===== src/rtl/if_pkg.sv =====
// Shared constants and the fetch-entry record carried through the fetch queue.
package if_pkg;

   localparam int              NBITS     = 32;
   localparam logic [NBITS-1:0] TEXT_BASE = 32'h0040_0000;
   localparam logic [NBITS-1:0] RESET_PC  = 32'h0040_0000;
   localparam logic [NBITS-1:0] NOP       = '0;

   typedef struct packed {
      logic [NBITS-1:0] instr;
      logic [NBITS-1:0] pc;
      logic [NBITS-1:0] pc4;
      logic             fault;
   } fetch_entry_t;

endpackage


===== src/rtl/fetch_fifo.sv =====
// Synchronous FIFO with a flush input that beats push, and push-while-full when
// the head is popped in the same cycle. Head data is read straight from storage.
module fetch_fifo #(
   parameter int WIDTH = 8,
   parameter int DEPTH = 4
) (
   input  logic                     clk,
   input  logic                     rst_n,
   input  logic                     clear_i,
   input  logic                     push_i,
   input  logic                     pop_i,
   input  logic [WIDTH-1:0]         wdata_i,
   output logic [WIDTH-1:0]         rdata_o,
   output logic                     valid_o,
   output logic [$clog2(DEPTH):0]   count_o
);

   localparam int PW = $clog2(DEPTH);
   localparam int CW = PW + 1;

   logic [WIDTH-1:0] mem_q [DEPTH];
   logic [PW-1:0]    rd_q, rd_d, wr_q, wr_d;
   logic [CW-1:0]    count_q, count_d;
   logic             do_push, do_pop;

   // Handshake: the head transfers when valid_o & pop_i; pop_i without valid_o is ignored.
   assign valid_o = (count_q != '0);
   assign do_pop  = pop_i & valid_o;
   assign do_push = push_i & ~clear_i & ((count_q != CW'(DEPTH)) | do_pop);

   always_comb begin
      rd_d    = rd_q;
      wr_d    = wr_q;
      count_d = count_q;
      if (clear_i) begin
         rd_d    = wr_q;
         count_d = '0;
      end else begin
         if (do_push) wr_d = wr_q + PW'(1);
         if (do_pop)  rd_d = rd_q + PW'(1);
         if (do_push && !do_pop)      count_d = count_q + CW'(1);
         else if (do_pop && !do_push) count_d = count_q - CW'(1);
      end
   end

   always_ff @(posedge clk or negedge rst_n) begin
      if (!rst_n) begin
         for (int i = 0; i < DEPTH; i++) mem_q[i] <= '0;
         rd_q    <= '0;
         wr_q    <= '0;
         count_q <= '0;
      end else begin
         rd_q    <= rd_d;
         wr_q    <= wr_d;
         count_q <= count_d;
         if (do_push) mem_q[wr_q] <= wdata_i;
      end
   end

   assign rdata_o = mem_q[rd_q];
   assign count_o = count_q;

endmodule


===== src/rtl/if_fetch_queue.sv =====
// Instruction fetch: PC register, program-memory addressing with range/alignment
// fault tagging, and a decoupling queue toward decode with redirect flush.
module if_fetch_queue
   import if_pkg::fetch_entry_t;
   import if_pkg::NOP;
#(
   parameter int                NBITS        = if_pkg::NBITS,
   parameter int                MEMORY_DEPTH = 512,
   parameter logic [NBITS-1:0]  TEXT_BASE    = if_pkg::TEXT_BASE,
   parameter logic [NBITS-1:0]  RESET_PC     = if_pkg::RESET_PC,
   parameter int                QDEPTH       = 4
) (
   input  logic                          clk,
   input  logic                          reset,
   input  logic                          redirect_valid,
   input  logic [NBITS-1:0]              redirect_addr,
   output logic [$clog2(MEMORY_DEPTH)-1:0] imem_addr,
   input  logic [NBITS-1:0]              imem_rdata,
   output logic                          out_valid,
   input  logic                          out_ready,
   output logic [NBITS-1:0]              out_instr,
   output logic [NBITS-1:0]              out_pc,
   output logic [NBITS-1:0]              out_pc4,
   output logic                          out_fault,
   output logic [$clog2(QDEPTH):0]       q_count
);

   localparam int               AW        = $clog2(MEMORY_DEPTH);
   localparam int               CW        = $clog2(QDEPTH) + 1;
   localparam logic [NBITS-1:0] MEM_BYTES = NBITS'(MEMORY_DEPTH * 4);

   logic [NBITS-1:0] pc_q, pc_d, offset;
   logic             in_range, pop, push;
   fetch_entry_t     wr_entry, rd_entry;

   assign offset    = pc_q - TEXT_BASE;
   assign imem_addr = offset[AW+1:2];
   assign in_range  = (offset < MEM_BYTES) && (pc_q[1:0] == 2'b00);
   assign pop       = out_valid & out_ready;
   assign push      = ~redirect_valid & ((q_count < CW'(QDEPTH)) | pop);

   // Out-of-range fetches still enter the queue, as a tagged NOP.
   always_comb begin
      wr_entry.instr = in_range ? imem_rdata : NOP;
      wr_entry.pc    = pc_q;
      wr_entry.pc4   = pc_q + NBITS'(4);
      wr_entry.fault = ~in_range;
   end

   always_comb begin
      pc_d = pc_q;
      if (redirect_valid) pc_d = redirect_addr;
      else if (push)      pc_d = pc_q + NBITS'(4);
   end

   always_ff @(posedge clk or negedge reset) begin
      if (!reset) pc_q <= RESET_PC;
      else        pc_q <= pc_d;
   end

   fetch_fifo #(
      .WIDTH ($bits(fetch_entry_t)),
      .DEPTH (QDEPTH)
   ) u_fifo (
      .clk     (clk),
      .rst_n   (reset),
      .clear_i (redirect_valid),
      .push_i  (push),
      .pop_i   (pop),
      .wdata_i (wr_entry),
      .rdata_o (rd_entry),
      .valid_o (out_valid),
      .count_o (q_count)
   );

   assign out_instr = rd_entry.instr;
   assign out_pc    = rd_entry.pc;
   assign out_pc4   = rd_entry.pc4;
   assign out_fault = rd_entry.fault;

endmodule

===== config.mk =====
export PLATFORM = ihp-sg13g2
export DESIGN_NAME = if_fetch_queue
export DESIGN_NICKNAME = d
export VERILOG_FILES = /design/src/rtl/if_pkg.sv /design/src/rtl/fetch_fifo.sv /design/src/rtl/if_fetch_queue.sv
export SDC_FILE = /design/constraint.sdc
export NUM_CORES = 1
export LEC_CHECK = 0
export ABC_AREA = 1
export BUFFER_PORTS_ARGS = -buffer_cell sg13g2_buf_2
export CELL_PAD_IN_SITES_DETAIL_PLACEMENT = 0
export CELL_PAD_IN_SITES_GLOBAL_PLACEMENT = 2
export CORE_MARGIN = 20
export CORE_UTILIZATION = 30
export CTS_BUF_LIST = sg13g2_buf_8
export DETAILED_ROUTE_END_ITERATION = 8
export PLACE_DENSITY = 0.75
export SYNTH_ARGS = -nofsm -noshare
export SYNTH_HDL_FRONTEND = slang
export SYNTH_HIERARCHICAL = 1
export SYNTH_SLANG_ARGS = --single-unit

===== constraint.sdc =====
create_clock -name clk -period 3.6 [get_ports clk]
set_clock_uncertainty 0.2 [all_clocks]
set_input_delay 0.72 -clock clk [delete_from_list [all_inputs] [get_ports clk]]
set_output_delay 0.72 -clock clk [all_outputs]
set_load 0.005 [all_outputs]

==> results of run 1 <==
==> through the flow <==
step / hold slack, ns / setup slack (ns) / total power, mW / cells
2_1_floorplan: 0.0668 / 1.03 / 11.3 / 2265
3_3_place_gp: 0.0773 / 0.533 / 13.2 / 2598
3_5_place_dp: 0.0807 / 0.417 / 13.3 / 2598
4_1_cts: 0.0900 / 0.409 / 15.8 / 2667
5_1_grt: 0.100 / 0.151 / 16.6 / 2670
6_report: 0.0884 / 0.468 / 15.7 / 2670
==> state kept, by name (all words and copies together), names as in the netlist <==
register	flops
u_fifo/wr_q	2
u_fifo/mem_q	388
u_fifo/rd_q	2
u_fifo/count_o	3
pc_q	32
==> per-layer routing <==
layer / up-vias / GRT usage / wire [um]
Metal5: - / 0 / 0
Metal4: 0 / 0.00138 / 1460
Metal3: 218 / 0.128 / 42700
Metal2: 8145 / 0.172 / 45500
Metal1: 8685 / - / -
==> cells by family after synthesis <==
group	after synthesis
compound gates	703
buf+inv	307
xor+xnor	20
flops	427
simple gates	808
==> power groups by stage <==
stage	clock network, mW	logic, mW	registers [mW]
after floorplan	0	2.48	8.86
after global placement	0	4.18	9.01
after detailed placement	0	4.22	9.04
after CTS	2.59	4.24	8.98
after global routing	2.77	4.72	9.08
final	2.57	4.11	8.98
==> cell usage in the layout, fill, tap and decap left out, types with 5 or more instances in the layout <==
cell type,Yosys,final
nor4_1,5,5
nand3_1,39,39
nand2_2,27,27
nor3_2,5,5
nand2_1,666,666
buf_8,44,67
a21oi_1,202,202
xnor2_1,15,15
buf_1,67,313
nand4_1,6,6
xor2_1,5,5
dfrbpq_1,427,427
nor2b_1,40,40
o21ai_1,396,396
buf_2,32,191
buf_4,22,7
a22oi_1,101,101
inv_1,129,130
==> worst register-to-register path: cells and delay by family, from the launching register on <==
family	cells	stage delay, ns
flops	1	0.24
buf+inv	2	0.20
compound gates	1	0.09
simple gates	13	2.28
==> layout make-up <==
| type | count | area, um2 |
|---|---|---|
| fillers | 8150 | 82200 |
| flip-flops and latches | 427 | 20900 |
| multi-input cells | 1531 | 13100 |
| repair buffers | 513 | 4150 |
| clock buffers | 65 | 1530 |
| inverters | 130 | 720 |
| clock inverters | 4 | 41.7 |
==> what timing repair did <==
item / in CTS / in global routing
setup buffers: 0 / 3
endpoints found under the setup margin: 0 / 4
resized for setup: 0 / 0
==> worst min-delay path by stage <==
| stage | from | end | slack (ns) |
|---|---|---|---|
| 3_5_place_dp | u_fifo/mem_q[243] | u_fifo/mem_q[243] | 0.08 |
| 4_1_cts | u_fifo/mem_q[243] | u_fifo/mem_q[243] | 0.09 |
| 6_report | u_fifo/mem_q[353] | u_fifo/mem_q[353] | 0.09 |
| 3_3_place_gp | u_fifo/mem_q[385] | u_fifo/mem_q[385] | 0.08 |
| 5_1_grt | u_fifo/mem_q[40] | u_fifo/mem_q[40] | 0.10 |
| 2_1_floorplan | u_fifo/mem_q[120] | u_fifo/mem_q[120] | 0.07 |
==> flow_metrics.py, run 1 <==
metrics = {
    "synthesis": {
        "synth.distinct_cells": 30,
        "synthMuxAreaShare": 0,
        "netlist_top_cells_count": "nand2_1, dfrbpq_1, o21ai_1, a21oi_1, inv_1",
        "synthXorXnorAreaFrac": 0.00776,
        "synth-simple-area-share": 0.167,
        "synth-compound-area-share": 0.176,
        "syn_inst": 2265,
        "synth_top_cell_by_area": "dfrbpq_1",
        "synth_ff_type": "dfrbpq_1",
        "syn_nets": 2333,
        "seq_area_frac_synth": 0.559,
        "yosysWarnings": 4,
        "post-synth-top-count-cell": "nand2_1",
        "syn_area_mm2": 0.0374,
        "syn_area_per_cell_um2": 16.5,
        "synth_comb_area_leader": "compound AO/OA/AOI/OAI gates",
        "synthTopCellsByArea": "dfrbpq_1, nand2_1, o21ai_1",
        "synth.ff_latch_count": 427,
        "synth_top_area_frac": 0.559,
    },
    "floorplan": {
        "rows": 92,
        "core_mm2": 0.123,
        "ios": 178,
        "start_util": 0.305,
        "dieArea_mm2": 0.155,
        "die_y_um": 393,
        "die_x_um": 393,
        "num_tap_cells": 0,
    },
    "global_route": {
        "grt_pass1_wl_mm": 134,
        "grt_max_degree": 9,
        "grt_pass1_vias": 18033,
        "grt_overflow": 0,
        "track_usage": 0.0744,
        "antenna_found_initial": 1,
    },
    "timing": {
        "setup_violations": 0,
        "timing.slew.headroom": 0.739,
        "grt_setup_unrepaired": "false",
        "min_period_over_period": 0.870,
        "tns_ns": 0,
        "drv_fanout": 0,
        "max_freq_mhz": 319,
        "hold_violations": 0,
        "tightest_slew_ns": 0.653,
        "fin_crit_ns": 3.13,
        "drv_slew": 0,
    },
    "cts": {
        "clock_latency_ns": 0.34,
        "clk_pin_slew_ns": 0.03,
        "cts_tree": "done",
        "clk_path_buf_depth": 3,
        "cts.sinks": 427,
        "numCtsBuffers": 64,
        "ctsHtreeMaxLevel": 3,
        "ctsRootBufferMaster": "buf_8",
        "cts_hold_buffers": 0,
    },
    "job": {
        "timing.max_cap.violations": 0,
    },
    "worst_setup_path": {
        "cp.required_ns": 3.60,
        "critPathTopFamily": "simple AND/OR/NAND/NOR gates",
        "cp-start-kind": "register",
        "startpoint": "pc_q[3]",
        "crit_top_cell": "nor3_2",
        "r2r_slack_ns": 0.47,
        "r2r_cells": 16,
        "r2r_start": "pc_q[3]",
        "cp.arrival_ns": 3.13,
        "worst_path_max_delay_cell": "nand4_1",
        "path_depth": 16,
        "cp_max_fo": 5,
        "endpoint_kind": "register",
        "critical_path_class": "register to register",
        "timing.critical_path.buf_inv": 2,
        "regToRegEndpoint": "u_fifo/mem_q[32]",
        "worstPathCellList": "nand2_2 -> nor3_2 -> nand4_1 -> nor3_2 -> nand4_1 -> nor3_2 -> nand4_1 -> buf_2 -> nor3_2 -> nand4_1 -> nor3_2 -> nand2_2 -> nand2_2 -> and2_1 -> inv_1 -> o21ai_1",
        "endpoint": "u_fifo/mem_q[32]",
        "slowest_delay_ns": 0.30,
    },
    "pwr": {
        "combPwrFrac": 0.262,
        "switching_share": 0.283,
        "pwr-share-seq": 0.574,
        "leakage_nw": 5290,
        "p_sw_mw": 4.43,
        "p_per_area_mw_per_mm2": 387,
        "clockPowerShare": 0.164,
        "intPower_mw": 11.2,
        "peakVddDrop_v": 0.00726,
    },
    "placement": {
        "gp_congestion": 0.497,
        "placed_cell_area_mm2": 0.0389,
        "io_buffers": 177,
        "dp_hpwl_mm": 70.5,
    },
    "run_status": {
        "status": "completed",
    },
    "layout": {
        "stdcell_area_mm2": 0.0405,
        "drive_gt1_frac": 0.115,
        "final_core_util": 0.330,
        "diodes": 0,
        "nNetsFinal": 2735,
        "syn_to_final_growth_pct": 8.15,
    },
    "routing": {
        "wl_mm": 89.6,
        "first_pass_iters": 4,
        "ant_nets": 0,
        "drc": 0,
        "wl_per_cell_um": 33.6,
        "first_iter_violations": 876,
        "num_vias": 17048,
        "vias_per_cell": 6.39,
    },
    "worst_hold_path": {
        "hold_depth": 2,
        "min_path_type": "register to register",
    },
}
No activity file was read; power rests on OpenSTA's default activity.
==> run 2: changes to the inputs <==
- CORE_ASPECT_RATIO: unset -> 1.25
- GPL_ROUTABILITY_DRIVEN: unset -> 0
- GPL_TIMING_DRIVEN: unset -> 0
==> run 2 against run 1 <==
  * Die area is 0.11% higher
  * Utilization is 1.5 points higher
  * Count of clock-buffer cells in the layout stayed put
  * Hold slack hardly changed
  * Critical path type unchanged
  * Combinational power is 16% higher
  * Highest routed layer is now Metal5
  * Fmax is 7.9% lower
  * Register-to-register slack worse by 0.27 ns
  * Via count is 6.4% higher
  * Largest power group unchanged
  * Global-route usage is 1.8 points higher
==> flow_metrics.py, run 2 (synthesis gave the netlist of run 1 again) <==
metrics = {
    "global_route": {
        "use_metal4": 0.00165,
        "gr-max-usage-layer": "Metal2",
        "grt_max_degree": 9,
        "grt_overflow": 0,
        "grt_pass1_wl_mm": 159,
        "use_metal3": 0.159,
        "grt_use_metal2": 0.212,
        "antenna_found_initial": 0,
        "grt_pass1_vias": 19022,
        "track_usage": 0.0920,
    },
    "worst_setup_path": {
        "worstPathCellList": "nand2_2 -> nor3_2 -> nand4_1 -> nor3_2 -> nand4_1 -> buf_2 -> nor3_2 -> nand4_1 -> buf_2 -> nor3_2 -> nand4_1 -> nor3_2 -> or2_2 -> and2_1 -> inv_1 -> o21ai_1",
        "cp.required_ns": 3.59,
        "path_depth": 16,
        "r2r_cells": 16,
        "slowest_delay_ns": 0.33,
        "endpoint_kind": "register",
        "worst_path_max_delay_cell": "dfrbpq_1",
        "crit_top_cell": "nor3_2",
        "cp-start-kind": "register",
        "critPathTopFamily": "simple AND/OR/NAND/NOR gates",
        "timing.critical_path.buf_inv": 3,
        "critical_path_class": "register to register",
        "cp.arrival_ns": 3.39,
        "cp_max_fo": 5,
    },
    "timing": {
        "min_period_over_period": 0.945,
        "hold_violations": 0,
        "drv_fanout": 0,
        "timing.slew.headroom": 0.672,
        "max_freq_mhz": 294,
        "tightest_slew_ns": 0.823,
        "fin_crit_ns": 3.40,
        "drv_slew": 0,
        "setup_violations": 0,
        "grt_setup_unrepaired": "false",
    },
    "cts": {
        "cts.sinks": 427,
        "ctsRootBufferMaster": "buf_8",
        "cts_hold_buffers": 0,
        "clock_latency_ns": 0.34,
        "clk_pin_slew_ns": 0.04,
        "clk_path_buf_depth": 3,
        "numCtsBuffers": 63,
        "cts_tree": "done",
        "ctsHtreeMaxLevel": 3,
    },
    "pwr": {
        "peakVddDrop_v": 0.0114,
        "leakage_nw": 5210,
        "p_per_area_mw_per_mm2": 386,
    },
    "worst_hold_path": {
        "hold_depth": 2,
        "min_path_type": "register to register",
    },
    "routing": {
        "wl_mm": 111,
        "num_vias": 18141,
        "first_iter_violations": 1043,
        "drc": 0,
        "vias_per_cell": 6.60,
        "first_pass_iters": 5,
        "ant_nets": 0,
        "wl_per_cell_um": 40.6,
    },
    "placement": {
        "dp_hpwl_mm": 87.1,
        "placed_cell_area_mm2": 0.0407,
        "io_buffers": 176,
    },
    "floorplan": {
        "core_mm2": 0.123,
        "rows": 103,
        "die_x_um": 356,
        "start_util": 0.305,
        "die_y_um": 435,
        "ios": 178,
        "num_tap_cells": 0,
        "dieArea_mm2": 0.155,
    },
    "layout": {
        "final_core_util": 0.345,
        "layout_common_cells": "nand2_1, dfrbpq_1, o21ai_1",
        "diodes": 0,
        "syn_to_final_growth_pct": 13.1,
        "nFillCells": 8106,
        "largest_register_ffs": 388,
        "multi_input_area_mm2": 0.0131,
        "seq_area_mm2": 0.0209,
        "drive_gt1_frac": 0.144,
        "largest_register": "u_fifo/mem_q",
        "final_common_cell": "nand2_1",
        "nNetsFinal": 2815,
        "stdcell_area_mm2": 0.0423,
    },
    "run_status": {
        "status": "completed",
    },
    "job": {
        "timing.max_cap.violations": 0,
    },
}
## run 2: cell types whose count changed in the layout (fill, tap and decap cells not counted), sizes merged
| cell | before | now |
|---|---|---|
| buf | 578 | 659 |
| inv | 134 | 131 |
## run 2: stage by stage
| step | hold WS (ns) | std cells | power, mW | TNS, ns | setup slack (ns) |
|---|---|---|---|---|---|
| floorplan | 0.0668 | 2265 | 11.3 | 0 | 1.03 |
| global placement | 0.0768 | 2441 | 13.6 | -1157.61 | -2.92 |
| detailed placement | 0.0805 | 2678 | 13.9 | 0 | 0.122 |
| CTS | 0.0912 | 2744 | 16.4 | 0 | 0.103 |
| global route | 0.0996 | 2748 | 17.2 | 0 | 0.0150 |
| finish | 0.0882 | 2748 | 16.3 | 0 | 0.198 |
## run 2: worst reg2reg max path, stage by stage, from the launching register on
cell and delay, ns:
dfrbpq_1 0.33, nand2_2 0.13, nor3_2 0.17, nand4_1 0.30, nor3_2 0.23, nand4_1 0.21
buf_2 0.14, nor3_2 0.11, nand4_1 0.11, buf_2 0.12, nor3_2 0.13, nand4_1 0.29
nor3_2 0.23, or2_2 0.15, and2_1 0.16, inv_1 0.12, o21ai_1 0.13
## run 2: worst paths after layout
check                                  start                end  slack, ns
max in group asynchronous              reset  u_fifo/mem_q[257]       1.08
max                                  pc_q[3]  u_fifo/mem_q[225]       0.20
min                        u_fifo/mem_q[127]  u_fifo/mem_q[127]       0.09
min in group asynchronous              reset  u_fifo/mem_q[300]       0.77
max reg2reg                          pc_q[3]  u_fifo/mem_q[225]       0.20
min reg2reg                u_fifo/mem_q[127]  u_fifo/mem_q[127]       0.09
## run 2: layout make-up
cell class / instances / share of cell area
timing repair buffer: 417 / 0.0795
clock inverter: 1 / 0.000257
clock buffer: 65 / 0.0362
inverter: 130 / 0.0170
buffer: 177 / 0.0633
multi-input combinational: 1531 / 0.310
sequential: 427 / 0.494
## run 2: layer usage
| layer | part of all wire | wire length (um) |
|---|---|---|
| Metal2 | 0.49 | 55100 |
| Metal3 | 0.48 | 53800 |
| Metal4 | 0.023 | 2540 |
| Metal5 | 0.000090 | 10 |
## run 2: where the power goes
part           total (mW)  internal, mW  switching, mW
logic                4.78          1.77           3.02
registers            8.98          8.42          0.557
clock network        2.58          1.33           1.25
## run 2: timing repair
| item | in CTS | in global routing |
|---|---|---|
| endpoints found under the setup margin | 0 | 21 |
| setup buffers | 0 | 4 |
| resized for setup | 0 | 0 |
==> run 3: changes to the inputs <==
- clock period: 3.6 -> 4.4 ns (I/O delays scaled with it)
==> run 3 against run 2 <==
  * First-iteration DRC count fell by 1.2%
  * Flip-flop and latch count did not move
  * Non-clock buffer count fell by 4
  * Sequential power fell by 18%
  * Die area did not move
  * Via count rose by 0.20%
  * Count of clock-buffer cells in the layout did not move
  * Routed wire length barely moved
  * Critical path depth fell by 2
  * Design area fell by 0.12%
  * Cell count fell by 0.15%
  * Global-route usage did not move
  * Critical path type unchanged
  * Largest power group unchanged
  * Highest routed layer unchanged
==> flow_metrics.py, run 3 (synthesis gave the netlist of run 1 again) <==
metrics = {
    "worst_setup_path": {
        "r2r_cells": 14,
        "critical_path_class": "register to register",
        "cp-start-kind": "register",
        "cp.required_ns": 4.39,
        "cp_max_fo": 5,
        "endpoint_kind": "register",
        "cp.arrival_ns": 3.56,
    },
    "pwr": {
        "leakage_nw": 5210,
        "peakVddDrop_v": 0.00930,
        "power.total_mw": 13.4,
        "p_per_area_mw_per_mm2": 316,
    },
    "floorplan": {
        "ios": 178,
        "rows": 103,
        "num_tap_cells": 0,
        "die_y_um": 435,
        "core_mm2": 0.123,
        "die_x_um": 356,
        "start_util": 0.305,
        "dieArea_mm2": 0.155,
    },
    "timing": {
        "drv_fanout": 0,
        "fin_crit_ns": 3.58,
        "tns_ns": 0,
        "hold_violations": 0,
        "hold_ws_ns": 0.0881,
        "min_period_over_period": 0.813,
        "tightest_slew_ns": 0.812,
        "setup_violations": 0,
        "timing.slew.headroom": 0.676,
        "grt_setup_unrepaired": "false",
        "max_freq_mhz": 280,
        "drv_slew": 0,
    },
    "cts": {
        "clk_pin_slew_ns": 0.04,
        "numCtsBuffers": 63,
        "postCtsSetupBuffers": 0,
        "clk_path_buf_depth": 3,
        "cts_tree": "done",
        "ctsResizeCount": 0,
        "ctsHtreeMaxLevel": 3,
        "ctsRootBufferMaster": "buf_8",
        "cts_hold_buffers": 0,
        "cts.sinks": 427,
        "clock_latency_ns": 0.34,
    },
    "layout": {
        "diodes": 0,
        "layout_common_cells": "nand2_1, dfrbpq_1, o21ai_1",
        "finalNonFillerCells": 2744,
        "multi_input_area_mm2": 0.0131,
        "final_common_cell": "nand2_1",
        "syn_to_final_growth_pct": 13.0,
        "drive_gt1_frac": 0.143,
        "nNetsFinal": 2811,
        "nFillCells": 8108,
        "stdcell_area_mm2": 0.0423,
        "largest_register_ffs": 388,
        "seq_area_mm2": 0.0209,
        "largest_register": "u_fifo/mem_q",
    },
    "global_route": {
        "grt_overflow": 0,
        "antenna_found_initial": 0,
        "grt_pass1_vias": 19022,
        "grt_max_degree": 9,
        "grt_pass1_wl_mm": 159,
        "track_usage": 0.0920,
    },
    "routing": {
        "vias_per_cell": 6.62,
        "drc": 0,
        "first_iter_violations": 1030,
        "wl_mm": 111,
        "wl_per_cell_um": 40.6,
        "num_vias": 18177,
        "ant_nets": 0,
        "first_pass_iters": 5,
    },
    "worst_hold_path": {
        "hold_depth": 2,
        "min_path_type": "register to register",
    },
    "run_status": {
        "status": "completed",
    },
    "placement": {
        "io_buffers": 176,
        "dp_hpwl_mm": 87.1,
        "placed_cell_area_mm2": 0.0407,
        "dp.cells": 2678,
    },
    "job": {
        "timing.max_cap.violations": 0,
    },
}
## run 3: cell types whose count changed in the layout (fill, tap and decap cells not counted)
cell | before | now
buf_2 | 210 | 208
buf_1 | 305 | 304
buf_8 | 110 | 109
## run 3: area by class of cell
class | count | share of cell area
sequential | 427 | 0.495
clock inverter | 1 | 0.000257
clock buffer | 65 | 0.0363
buffer | 177 | 0.0633
multi-input combinational | 1531 | 0.310
timing repair buffer | 413 | 0.0784
inverter | 130 | 0.0170
## run 3: metal layers
layer	track usage	wire length, um
Metal5	0	12
Metal4	0.00165	2650
Metal3	0.159	53900
Metal2	0.212	54800
## run 3: worst paths after layout
path / to / slack (ns) / from
setup / recovery: u_fifo/mem_q[225] / 0.82 / pc_q[3]
hold / removal: u_fifo/mem_q[127] / 0.09 / u_fifo/mem_q[127]
setup reg to reg: u_fifo/mem_q[225] / 0.82 / pc_q[3]
hold reg to reg: u_fifo/mem_q[127] / 0.09 / u_fifo/mem_q[127]
max in group asynchronous: u_fifo/mem_q[257] / 1.73 / reset
min in group asynchronous: u_fifo/mem_q[300] / 0.93 / reset
## run 3: worst max-delay path, stage by stage, from the launching register on
cell	delay, ns
dfrbpq_1	0.33
nand2_2	0.13
nor3_2	0.17
nand4_1	0.30
nor3_2	0.22
nand4_1	0.29
nor3_2	0.18
nand4_1	0.31
nor3_2	0.20
nand4_1	0.30
nor3_2	0.23
or2_2	0.15
and2_1	0.16
inv_1	0.12
o21ai_1	0.13
## run 3: through the flow
stage | utilization | setup slack, ns
floorplan | - | 1.83
global placement | 0.318 | -2.28
detailed placement | 0.332 | 0.891
CTS | 0.344 | 0.842
global route | 0.344 | 0.588
finish | 0.344 | 0.823
## run 3: report_power, final
group / total (mW) / switching (mW) / internal, mW
combinational: 3.91 / 2.47 / 1.44
sequential: 7.34 / 0.456 / 6.89
clock: 2.11 / 1.02 / 1.09
total: 13.4 / 3.95 / 9.42
